The PDK used here is IHP SG13G2 with a modified .lib file: the timing, capacitance and power values were changed, while the .lef, .gds and wire RC files are unchanged. All results below are for the modified .lib, and differ from what the original PDK gives.

$ cat src/rtl/mul_ctrl.sv
// Sequencer around an external sign-magnitude multiplier: launches it, waits for the product, loads rA/rX.
// Optional build macro MUL_SKIP_ZERO_EN short-circuits zero operands straight to a signed-zero result.

// state    | meaning
// ---------+-----------------------------------------------------------
// S_IDLE   | waiting for req; operands captured on acceptance
// S_LAUNCH | mul_start high for this single cycle
// S_FEED   | multiplier samples mul_in2 this cycle
// S_WAIT   | waiting for mul_stop, down-counter guards against a hang
// S_DONE   | done high for this single cycle
module mul_ctrl (
    input  logic        clk,
    input  logic        rst_n,
    input  logic        req,
    input  logic [30:0] opa,
    input  logic [30:0] opb,
    output logic        mul_start,
    output logic [30:0] mul_in1,
    output logic [30:0] mul_in2,
    input  logic [59:0] mul_out,
    input  logic        mul_stop,
    input  logic        mul_sign,
    output logic [30:0] ra,
    output logic [30:0] rx,
    output logic        busy,
    output logic        done,
    output logic        err
);

    typedef enum logic [2:0] {
        S_IDLE,
        S_LAUNCH,
        S_FEED,
        S_WAIT,
        S_DONE
    } state_t;

    // Loaded on WAIT entry; terminal count 0 is reached on the 12th WAIT cycle.
    localparam logic [3:0] WAIT_LOAD = 4'd11;

    state_t      state;
    logic [30:0] opa_q;
    logic [30:0] opb_q;
    logic [3:0]  wait_cnt;
    logic        zero_op;

`ifdef MUL_SKIP_ZERO_EN
    assign zero_op = (opa[29:0] == 30'd0) || (opb[29:0] == 30'd0);
`else
    assign zero_op = 1'b0;
`endif

    assign mul_in1 = opa_q;
    assign mul_in2 = opb_q;

    always_ff @(posedge clk or negedge rst_n) begin
        if (!rst_n) begin
            state     <= S_IDLE;
            opa_q     <= '0;
            opb_q     <= '0;
            wait_cnt  <= '0;
            mul_start <= 1'b0;
            done      <= 1'b0;
            busy      <= 1'b0;
            err       <= 1'b0;
            ra        <= '0;
            rx        <= '0;
        end else begin
            mul_start <= 1'b0;
            done      <= 1'b0;
            case (state)
                S_IDLE: begin
                    if (req) begin
                        opa_q <= opa;
                        opb_q <= opb;
                        err   <= 1'b0;
                        busy  <= 1'b1;
                        if (zero_op) begin
                            ra    <= {opa[30] ^ opb[30], 30'd0};
                            rx    <= {opa[30] ^ opb[30], 30'd0};
                            done  <= 1'b1;
                            state <= S_DONE;
                        end else begin
                            mul_start <= 1'b1;
                            state     <= S_LAUNCH;
                        end
                    end
                end
                S_LAUNCH: begin
                    state <= S_FEED;
                end
                S_FEED: begin
                    wait_cnt <= WAIT_LOAD;
                    state    <= S_WAIT;
                end
                S_WAIT: begin
                    // A product arriving on the timeout cycle still counts as success.
                    if (mul_stop) begin
                        ra    <= {mul_sign, mul_out[59:30]};
                        rx    <= {mul_sign, mul_out[29:0]};
                        done  <= 1'b1;
                        state <= S_DONE;
                    end else if (wait_cnt == 4'd0) begin
                        err   <= 1'b1;
                        done  <= 1'b1;
                        state <= S_DONE;
                    end else begin
                        wait_cnt <= wait_cnt - 4'd1;
                    end
                end
                S_DONE: begin
                    busy  <= 1'b0;
                    state <= S_IDLE;
                end
                default: begin
                    busy  <= 1'b0;
                    state <= S_IDLE;
                end
            endcase
        end
    end

endmodule

$ cat config.mk
export PLATFORM = ihp-sg13g2
export DESIGN_NAME = mul_ctrl
export DESIGN_NICKNAME = d
export VERILOG_FILES = /design/src/rtl/mul_ctrl.sv
export SDC_FILE = /design/constraint.sdc
export NUM_CORES = 1
export LEC_CHECK = 0
export BUFFER_PORTS_ARGS = -buffer_cell sg13g2_buf_2
export CORE_ASPECT_RATIO = 0.9
export CORE_MARGIN = 22
export CORE_UTILIZATION = 43
export CTS_CLUSTER_DIAMETER = 200
export DETAILED_ROUTE_END_ITERATION = 10
export LIB_FILES = /design/modified/sg13g2_stdcell_typ_1p20V_25C.lib
export PLACE_DENSITY = 0.84
export SLEW_MARGIN = 30
export SYNTH_ARGS = -nofsm -noshare
export SYNTH_HDL_FRONTEND = slang
export SYNTH_SLANG_ARGS = --single-unit
$ cat constraint.sdc
create_clock -name clk -period 0.91 [get_ports clk]
set_input_delay 0.1365 -clock clk [delete_from_list [all_inputs] [get_ports clk]]
set_output_delay 0.1365 -clock clk [all_outputs]
set_load 0.01 [all_outputs]
$ cat ihp-sg13g2_excerpts/config.mk
# From ihp-sg13g2/config.mk (excerpt)
# The design's config.mk overrides what is set with ?=.
export DONT_USE_CELLS += \
sg13g2_lgcp_1 \
sg13g2_sighold \
sg13g2_slgcp_1 \
sg13g2_dfrbp_2
export CORE_MARGIN ?= 17.5
export PLACE_DENSITY ?= 0.65
export MIN_ROUTING_LAYER    ?= Metal2
export MAX_ROUTING_LAYER    ?= Metal5
$ cat ihp-sg13g2_excerpts/tech.lef
# From ihp-sg13g2/lef/sg13g2_tech.lef (excerpt)
LAYER Metal1
  TYPE ROUTING ;
  DIRECTION HORIZONTAL ;
  PITCH 0.42 ;
  WIDTH 0.16 ;
END Metal1
LAYER Metal2
  TYPE ROUTING ;
  DIRECTION VERTICAL ;
  PITCH 0.48 ;
  WIDTH 0.20 ;
END Metal2
LAYER Metal3
  TYPE ROUTING ;
  DIRECTION HORIZONTAL ;
  PITCH 0.42 ;
  WIDTH 0.20 ;
END Metal3
LAYER Metal4
  TYPE ROUTING ;
  DIRECTION VERTICAL ;
  PITCH 0.48 ;
  WIDTH 0.20 ;
END Metal4
LAYER Metal5
  TYPE ROUTING ;
  DIRECTION HORIZONTAL ;
  PITCH 0.42 ;
  WIDTH 0.20 ;
END Metal5
# From ihp-sg13g2/lef/sg13g2_stdcell.lef (excerpt)
SITE CoreSite
  CLASS CORE ;
  SIZE 0.48 BY 3.78 ;
END CoreSite
$ cat ihp-sg13g2_excerpts/setRC.tcl
# From ihp-sg13g2/setRC.tcl (excerpt)
# kohm/um and pF/um, for estimates until the routed wires are extracted.
set_layer_rc -layer Metal2 -resistance 2.53519E-03 -capacitance 1.69121E-04
set_layer_rc -layer Metal3 -resistance 1.54329E-03 -capacitance 1.82832E-04
set_layer_rc -layer Metal4 -resistance 6.31424E-04 -capacitance 1.66454E-04
set_layer_rc -layer Metal5 -resistance 6.84051E-04 -capacitance 8.57431E-05
set_wire_rc -signal -resistance 2.07259E-03 -capacitance 1.73072E-04
set_wire_rc -clock -resistance 2.48603E-03 -capacitance 1.44812E-04
$ cat ihp-sg13g2_excerpts/modified/cells.lib
/* Modified .lib (not the original IHP SG13G2 values) */
/* Excerpt of the modified library that the flow read. Cells: for some kinds of gate, the type with
   the most total area after synthesis. Some cells of the worst setup path after layout are
   included. Some of that path's arcs have their delay table, with only the index points near the
   path's slews and loads. Of an arc's conditions, only those that set its delay on the path are
   kept. The other tables are samples, cut to their first index points. Everything else is left out.
   */
/* /design/modified/sg13g2_stdcell_typ_1p20V_25C.lib (modified) */
library (sg13g2_stdcell_typ_1p20V_25C) {
  delay_model : table_lookup;
  capacitive_load_unit (1,pf);
  leakage_power_unit : "1pW";
  time_unit : "1ns";
  voltage_unit : "1V";
  nom_voltage : 1.2;
  power_lut_template (POWER_7x7ds1) {
    variable_1 : input_transition_time;
    variable_2 : total_output_net_capacitance;
  }
  lu_table_template (TIMING_DELAY_7x7ds1) {
    variable_1 : input_net_transition;
    variable_2 : total_output_net_capacitance;
  }
  power_lut_template (passive_POWER_7x1ds1) {
    variable_1 : input_transition_time;
  }
  cell (sg13g2_a21o_1) {
    area : 12.7008;
    cell_leakage_power : 136.135;
    pin (X) {
      direction : "output";
      function : "((A1*A2)+B1)";
      timing () {
        related_pin : "A1";
        timing_sense : positive_unate;
        timing_type : combinational;
        cell_rise (TIMING_DELAY_7x7ds1) {
          index_1 ("0.0186, 0.0966, 0.174");
          index_2 ("0.001, 0.0234");
          values ( \
            "0.0848071, 0.159033", \
            "0.122475, 0.196832", \
            "0.14917, 0.224706" \
          );
        }
      }
    }
    pin (A1) {
      direction : "input";
      capacitance : 0.00214689;
    }
    pin (A2) {
      direction : "input";
      capacitance : 0.0022178;
    }
    pin (B1) {
      direction : "input";
      capacitance : 0.00207899;
    }
  }
  cell (sg13g2_and3_1) {
    area : 12.7008;
    cell_leakage_power : 108.53;
    pin (X) {
      direction : "output";
      function : "(A*B*C)";
    }
    pin (A) {
      direction : "input";
      capacitance : 0.00240893;
    }
    pin (B) {
      direction : "input";
      capacitance : 0.00238869;
    }
    pin (C) {
      direction : "input";
      capacitance : 0.00239636;
    }
  }
  cell (sg13g2_and3_2) {
    area : 12.7008;
    pin (X) {
      direction : "output";
      function : "(A*B*C)";
      timing () {
        related_pin : "B";
        timing_sense : positive_unate;
        timing_type : combinational;
        cell_rise (TIMING_DELAY_7x7ds1) {
          index_1 ("0.0186, 0.0966");
          index_2 ("0.001, 0.0468, 0.078");
          values ( \
            "0.142891, 0.247852, 0.301223", \
            "0.181229, 0.286659, 0.340303" \
          );
        }
      }
    }
    pin (A) {
      direction : "input";
      capacitance : 0.00242674;
    }
    pin (B) {
      direction : "input";
      capacitance : 0.00239776;
    }
    pin (C) {
      direction : "input";
      capacitance : 0.00240145;
    }
  }
  cell (sg13g2_buf_16) {
    area : 45.36;
    pin (X) {
      direction : "output";
      function : "A";
      timing () {
        related_pin : "A";
        timing_sense : positive_unate;
        timing_type : combinational;
        cell_rise (TIMING_DELAY_7x7ds1) {
          index_1 ("0.0186, 0.0966");
          index_2 ("0.001, 0.3744, 0.624");
          values ( \
            "0.0531711, 0.123445, 0.165303", \
            "0.0889295, 0.160337, 0.202107" \
          );
        }
      }
    }
    pin (A) {
      direction : "input";
      capacitance : 0.0196074;
    }
  }
  cell (sg13g2_buf_8) {
    area : 23.5872;
    cell_leakage_power : 484.883;
    pin (X) {
      direction : "output";
      function : "A";
      timing () {
        related_pin : "A";
        timing_sense : positive_unate;
        timing_type : combinational;
        cell_rise (TIMING_DELAY_7x7ds1) {
          index_1 ("0.0966, 0.174");
          index_2 ("0.001, 0.1872");
          values ( \
            "0.0889946, 0.15931", \
            "0.112362, 0.184543" \
          );
        }
      }
      internal_power () {
        related_pin : "A";
        rise_power (POWER_7x7ds1) {
          index_1 ("0.0186, 0.0966, 0.174");
          index_2 ("0.001, 0.1872, 0.312");
          values ( \
            "0.0354298, 0.0394818, 0.0396868", \
            "0.0347318, 0.0375357, 0.0385052", \
            "0.035168, 0.0369489, 0.0371702" \
          );
        }
      }
    }
    pin (A) {
      direction : "input";
      capacitance : 0.00985065;
    }
  }
  cell (sg13g2_dfrbpq_1) {
    area : 48.9888;
    cell_leakage_power : 326.73;
    pin (Q) {
      direction : "output";
      function : "IQ";
    }
    pin (CLK) {
      direction : "input";
      capacitance : 0.00301895;
      internal_power () {
        rise_power (passive_POWER_7x1ds1) {
          index_1 ("0.0186, 0.0966");
          values ( \
            "0.0104945, 0.0101275" \
          );
        }
      }
    }
    pin (D) {
      direction : "input";
      capacitance : 0.00154739;
    }
    pin (RESET_B) {
      direction : "input";
      capacitance : 0.00554446;
    }
    ff (IQ,IQN) {
      clear : "RESET_B'";
      clocked_on : "CLK";
      next_state : "D";
    }
  }
  cell (sg13g2_dfrbpq_2) {
    area : 50.8032;
    pin (Q) {
      direction : "output";
      function : "IQ";
      timing () {
        related_pin : "CLK";
        timing_sense : non_unate;
        timing_type : rising_edge;
        cell_fall (TIMING_DELAY_7x7ds1) {
          index_1 ("0.0186, 0.0966");
          index_2 ("0.001, 0.0468, 0.078");
          values ( \
            "0.156788, 0.215419, 0.248374", \
            "0.192111, 0.250674, 0.283665" \
          );
        }
      }
    }
    pin (CLK) {
      direction : "input";
      capacitance : 0.00302918;
    }
    pin (D) {
      direction : "input";
      capacitance : 0.00155138;
    }
    pin (RESET_B) {
      direction : "input";
      capacitance : 0.00559248;
    }
    ff (IQ,IQN) {
      clear : "RESET_B'";
      clocked_on : "CLK";
      next_state : "D";
    }
  }
  cell (sg13g2_inv_1) {
    area : 5.4432;
    cell_leakage_power : 29.6115;
    pin (Y) {
      direction : "output";
      function : "!(A)";
      timing () {
        related_pin : "A";
        timing_sense : negative_unate;
        timing_type : combinational;
        cell_rise (TIMING_DELAY_7x7ds1) {
          index_1 ("0.0186, 0.0966, 0.174");
          index_2 ("0.001, 0.0234");
          values ( \
            "0.0289962, 0.119705", \
            "0.0561651, 0.179604", \
            "0.0697376, 0.227052" \
          );
        }
      }
    }
    pin (A) {
      direction : "input";
      capacitance : 0.00215059;
    }
  }
  cell (sg13g2_mux2_1) {
    area : 18.144;
    cell_leakage_power : 133.023;
    pin (X) {
      direction : "output";
      function : "(!S*A0)+(S*A1)";
      timing () {
        related_pin : "S";
        timing_sense : negative_unate;
        timing_type : combinational;
        when : "(A0 * !A1)";
        cell_fall (TIMING_DELAY_7x7ds1) {
          index_1 ("0.0186, 0.0966");
          index_2 ("0.001, 0.0234");
          values ( \
            "0.138607, 0.204684", \
            "0.171992, 0.237997" \
          );
        }
      }
      internal_power () {
        related_pin : "S";
        rise_power (POWER_7x7ds1) {
          index_1 ("0.0186, 0.0966");
          index_2 ("0.001, 0.0234, 0.039");
          values ( \
            "0.00943984, 0.00983566, 0.00986426", \
            "0.00934485, 0.0097206, 0.00978134" \
          );
        }
      }
    }
    pin (A0) {
      direction : "input";
      capacitance : 0.00230786;
    }
    pin (A1) {
      direction : "input";
      capacitance : 0.00239423;
    }
    pin (S) {
      direction : "input";
      capacitance : 0.00419176;
    }
  }
  cell (sg13g2_nand3b_1) {
    area : 12.7008;
    cell_leakage_power : 110.31;
    pin (Y) {
      direction : "output";
      function : "!(!A_N*B*C)";
      timing () {
        related_pin : "A_N";
        timing_sense : positive_unate;
        timing_type : combinational;
        cell_rise (TIMING_DELAY_7x7ds1) {
          index_1 ("0.0186, 0.0966, 0.174");
          index_2 ("0.001, 0.0234, 0.039");
          values ( \
            "0.0549079, 0.1195, 0.162832", \
            "0.088347, 0.153572, 0.19705", \
            "0.109583, 0.17525, 0.218786" \
          );
        }
      }
    }
    pin (A_N) {
      direction : "input";
      capacitance : 0.00220033;
    }
    pin (B) {
      direction : "input";
      capacitance : 0.00294336;
    }
    pin (C) {
      direction : "input";
      capacitance : 0.00295994;
    }
  }
  cell (sg13g2_nor2_2) {
    area : 10.8864;
    pin (Y) {
      direction : "output";
      function : "!(A+B)";
      timing () {
        related_pin : "A";
        timing_sense : negative_unate;
        timing_type : combinational;
        cell_rise (TIMING_DELAY_7x7ds1) {
          index_1 ("0.0186, 0.0966");
          index_2 ("0.001, 0.0234, 0.039");
          values ( \
            "0.0571222, 0.153994, 0.219762", \
            "0.0909557, 0.198502, 0.265424" \
          );
        }
      }
    }
    pin (A) {
      direction : "input";
      capacitance : 0.00516495;
    }
    pin (B) {
      direction : "input";
      capacitance : 0.00498784;
    }
  }
  cell (sg13g2_nor4_1) {
    area : 10.8864;
    cell_leakage_power : 46.888;
    pin (Y) {
      direction : "output";
      function : "!(A+B+C+D)";
    }
    pin (A) {
      direction : "input";
      capacitance : 0.00265821;
    }
    pin (B) {
      direction : "input";
      capacitance : 0.00267267;
    }
    pin (C) {
      direction : "input";
      capacitance : 0.00264537;
    }
    pin (D) {
      direction : "input";
      capacitance : 0.00252101;
    }
  }
  cell (sg13g2_o21ai_1) {
    area : 9.072;
    cell_leakage_power : 82.316;
    pin (Y) {
      direction : "output";
      function : "!((A1+A2)*B1)";
      timing () {
        related_pin : "A1";
        timing_sense : negative_unate;
        timing_type : combinational;
        cell_rise (TIMING_DELAY_7x7ds1) {
          index_1 ("0.0186, 0.0966");
          index_2 ("0.001, 0.0234, 0.039");
          values ( \
            "0.0995938, 0.333204, 0.493166", \
            "0.142069, 0.381488, 0.541871" \
          );
        }
      }
    }
    pin (A1) {
      direction : "input";
      capacitance : 0.00293325;
    }
    pin (A2) {
      direction : "input";
      capacitance : 0.00290632;
    }
    pin (B1) {
      direction : "input";
      capacitance : 0.00279238;
    }
  }
  cell (sg13g2_or2_1) {
    area : 9.072;
    cell_leakage_power : 109.15;
    pin (X) {
      direction : "output";
      function : "(A+B)";
      timing () {
        related_pin : "A";
        timing_sense : positive_unate;
        timing_type : combinational;
        cell_rise (TIMING_DELAY_7x7ds1) {
          index_1 ("0.0186, 0.0966, 0.174");
          index_2 ("0.001, 0.0234, 0.039");
          values ( \
            "0.0569304, 0.123564, 0.167432", \
            "0.0944657, 0.161628, 0.205549", \
            "0.118672, 0.186713, 0.230592" \
          );
        }
      }
    }
    pin (A) {
      direction : "input";
      capacitance : 0.00251812;
    }
    pin (B) {
      direction : "input";
      capacitance : 0.00234306;
    }
  }
}
The following results are with the modified .lib, not the original.
# The excerpt's cells in the synthesized netlist
synth_cell_usage:
  columns: ["lib_cell", "n", "area_um2"]
  rows:
  - ["dfrbpq_1", 134, 6564.5]
  - ["mux2_1", 123, 2231.7]
  - ["buf_8", 13, 306.6]
  - ["o21ai_1", 5, 45.4]
  - ["or2_1", 5, 45.4]
  - ["and3_1", 3, 38.1]
  - ["a21o_1", 2, 25.4]
  - ["inv_1", 4, 21.8]
  - ["nor4_1", 2, 21.8]
  - ["and3_2", 1, 12.7]
  - ["nand3b_1", 1, 12.7]
  - ["nor2_2", 1, 10.9]
  - ["other types (14)", 17, 163.3]
  - ["all cells", 311, 9500.2]

# Cell delays on the worst setup path of the routed design
# With extracted wires. A load is pins plus wire; the timer also models wire resistance, so a delay can differ from the table's value at that load.
layout_path_start:
  path_kind: "reg-to-reg"
  launch_clk_at_ns: 0.3572
layout_path_arcs:
  columns: ["lib_cell", "arc", "edge_in_out", "input_wire_delay_ns", "input_transition_ns", "fanout", "output_load_pF", "cell_delay_ns"]
  rows:
  - ["dfrbpq_2", "CLK->Q", "rise->fall", 0.0000, 0.0217, 3, 0.0148, 0.1757]
  - ["nor2_2", "A->Y", "fall->rise", 0.0002, 0.0336, 2, 0.0076, 0.0928]
  - ["and3_2", "B->X", "rise->rise", 0.0001, 0.0717, 4, 0.0407, 0.2599]
  - ["buf_8", "A->X", "rise->rise", 0.0003, 0.1272, 5, 0.1004, 0.1353]
  - ["buf_16", "A->X", "rise->rise", 0.0018, 0.0610, 8, 0.0475, 0.0812]
  - ["buf_1", "A->X", "rise->rise", 0.0005, 0.0257, 1, 0.0059, 0.0636]
  - ["mux2_1", "S->X", "rise->fall", 0.0001, 0.0315, 1, 0.0035, 0.1516]
layout_path_end:
  t_arrival_ns: 1.3204
  required_time_ns: 1.1705
  path_slack_ns: -0.1499

The following results are with the modified .lib, not the original.
==> impl_results.md <==
- Syn. warnings: 1
- H-tree levels: 5
- Commonest non-fill, non-tap cells in the layout: 266 x buf_2, 130 x dfrbpq_1, 124 x dlygate4sd3_1
- Die width: 201 µm
- Final Cycle Share: 116%
- Dpl hpwl: 18700 µm
- Final Cell Area: 16600 µm²
- Cell Area, Placed: 12300 µm²
- Gr usage total: 10.2%
- Post-synthesis net count: 438
- GR Overflow Total: 0
- Worst path bufs/invs: 3
- Avg WL per Cell: 36.2 µm
- # DRC: 0
- Final Hold Slack: 0.102 ns
- Num ports: 255
- Syn Area/Cell: 30.5 µm²
- Reg-to-reg endpoint: mul_in2[28]$_DFFE_PN0P_
- Drt total wl: 29100 µm
- Fmax: 0.943 GHz
- Worst setup margin: -0.150 ns
- Hold EP: state[0]$_DFFE_PN0P_
- Peak supply drop: 19.9 mV
- R2r setup slk: -0.15 ns
- Root Buffer: buf_8
- Vias in the first global route: 4877
- Initial Util: 43.4%
- Final TNS setup: -11.90 ns
- Status: finished with violations
- Overall power: 27.9 mW
- Most common cell after layout, fill and taps aside: buf_2
- Slew @ Worst Pin: 0.234 ns
- Drt first pass iters: 4
- Diodes inserted: 0
- Synth Instances: 311
- Number of tapcells: 0
- First-pass GRT wire length: 40800 µm
- Setup Skew: 0.0150 ns
- Leakage: 420 nW
- Min-delay src: req
- Via count: 4551
- Minimum clock period: 1.06 ns
- PwrDens: 1680 nW/µm²
- Rows: 37
- Critical Path Source Type: register
- Setup CP Type: reg -> reg
- Max-fanout violation count: 1
- Synth cell types: 26
- Share of post-route cells with drive strength above 1: 45.4%
- Port bufs: 254
- CP Cell Sequence: nor2_2, and3_2, buf_8, buf_16, buf_1, mux2_1
- Yosys reg bits: 134
- Hold Vio Cnt, Final: 0
- CP max-delay cell: and3_2
- Slew Limit Fails: 0
- Hold depth: 4
- DR iter-0 viols: 281
- Area of the die: 37100 µm²
- Crit. End Element: register
- Die Y: 185 µm
- Sequential area share after synthesis: 69.1%
- Placed Cells: 610
- Worst EP arrival: 1.32 ns
- Worst-Skew Late Latency: 0.37 ns
- CTS Sinks: 134
- Setup violations, final: 123
- Largest net degree at the start of global routing: 17
- Max incr delay on CP: 0.26 ns
- Initial antenna violation count: 0
- Top delay family on crit path: simple AND/OR/NAND/NOR gates
- P&R area growth vs syn: 75.0%
- Count of max-cap constraint violations: 0
- Worst Path Max Fanout: 8
- Core Region: 21900 µm²
- Worst slew margin: 90.7%
- Fin cells: 806
- Violated checks: fanout limit, setup timing
- Final antenna-violating net count: 0
- # nets final: 928
- R2R depth: 6
- TritonCTS Buffers: 49
- Clock transition at path regs: 0.02 ns
- CTS tree: done
- Post-synthesis cell area: 9500 µm²
- Origin of the critical flop-to-flop path: state[1]$_DFFE_PN0P_
- Vias per cell: 5.65
- Max Buffers Root-to-Sink: 3
- Min-Delay Path Class: in -> reg
- Unrepaired setup endpoints after global routing: yes
- GP Congestion: 0.580
- Crit path required time: 1.17 ns
[cells by family (layout without fill, tap and decap cells)]
| family | after synthesis | count (layout) | synth area share, % |
|---|---|---|---|
| multiplexers | 123 | 123 | 23.5 |
| AND/OR/NAND/NOR | 24 | 24 | 2.58 |
| buffers and inverters | 19 | 514 | 3.63 |
| flip-flops | 134 | 134 | 69.1 |
| AO/OA/AOI/OAI | 11 | 11 | 1.20 |
[area by class of cell]
class	instances	area, µm²
clock buffers	55	1560
clock inverters	1	5.44
fillers	701	5260
inverters	4	23.6
multi-input cells	158	2630
flip-flops and latches	134	6570
repair buffers	454	5830
[per-stage QoR]
stage | setup WS [ns] | utilization [%]
after floorplan | 0.00423 | -
after global placement | -0.118 | 56.3
after detailed placement | -0.146 | 56.3
after CTS | -0.119 | 74.4
after global routing | -0.178 | 75.9
final | -0.150 | 75.9
[report_power, final]
part / total [mW] / switching [mW] / internal [mW]
clock: 7.49 / 2.37 / 5.13
combinational: 7.92 / 3.13 / 4.79
sequential: 12.5 / 1.13 / 11.4
[cell usage after synthesis (all sizes together)]
| cell | number | area share, % |
|---|---|---|
| a21o | 2 | 0.27 |
| a21oi | 2 | 0.19 |
| a221oi | 1 | 0.15 |
| a22oi | 1 | 0.11 |
| and2 | 2 | 0.19 |
| and3 | 4 | 0.53 |
| buf | 15 | 3.4 |
| dfrbpq | 134 | 69 |
| inv | 4 | 0.23 |
| mux2 | 123 | 23 |
| nand2 | 1 | 0.076 |
| nand2b | 1 | 0.095 |
| nand3 | 1 | 0.095 |
| nand3b | 1 | 0.13 |
| nor2 | 3 | 0.27 |
| nor2b | 1 | 0.095 |
| nor3 | 1 | 0.095 |
| nor4 | 2 | 0.23 |
| o21ai | 5 | 0.48 |
| or2 | 5 | 0.48 |
| or3 | 1 | 0.13 |
| or4 | 1 | 0.15 |
[worst min-delay path, delay by kind of cell]
| family | cells | cell delay (ns) |
|---|---|---|
| buffers and inverters | 1 | 0.06 |
| and+or+nand+nor | 2 | 0.15 |
| AOI/OAI and AO/OA | 1 | 0.07 |
[sequential cells by signal (all words and copies together), names as in the netlist]
name,count
mul_in1,31
mul_in2,31
ra,31
rx,30
wait_cnt,4
state,3
busy,1
done,1
err,1
mul_start,1
[routing by layer]
layer	track usage [%]	part of all wire (%)	wire (µm)	vias up
Metal1	-	-	-	2205
Metal2	27.8	59	17200	2221
Metal3	13.9	38	11000	125
Metal4	0.862	3.4	997	0
Metal5	0	0	0	-
[timing repair]
action,CTS,global route
setup endpoints to repair,120,132
gates cloned,0,0
hold buffers,124,0
hold endpoints to repair,124,0
pin swaps,5,5
setup buffers,3,13
resized for setup,27,20
[how the worst max path moves through the flow]
stage                         start                 endpoint  cells past startpoint  slack, ns
3_5_place_dp   state[1]$_DFFE_PN0P_        rx[1]$_DFFE_PN0P_                      6      -0.15
6_report       state[1]$_DFFE_PN0P_  mul_in2[28]$_DFFE_PN0P_                      6      -0.15
2_1_floorplan  state[0]$_DFFE_PN0P_       ra[30]$_DFFE_PN0P_                      5      0.004
4_1_cts        state[1]$_DFFE_PN0P_       rx[23]$_DFFE_PN0P_                      6      -0.12
5_1_grt        state[0]$_DFFE_PN0P_       ra[24]$_DFFE_PN0P_                      6      -0.18
3_3_place_gp   state[1]$_DFFE_PN0P_       ra[26]$_DFFE_PN0P_                      6      -0.12
No activity file was read; power rests on OpenSTA's default activity.
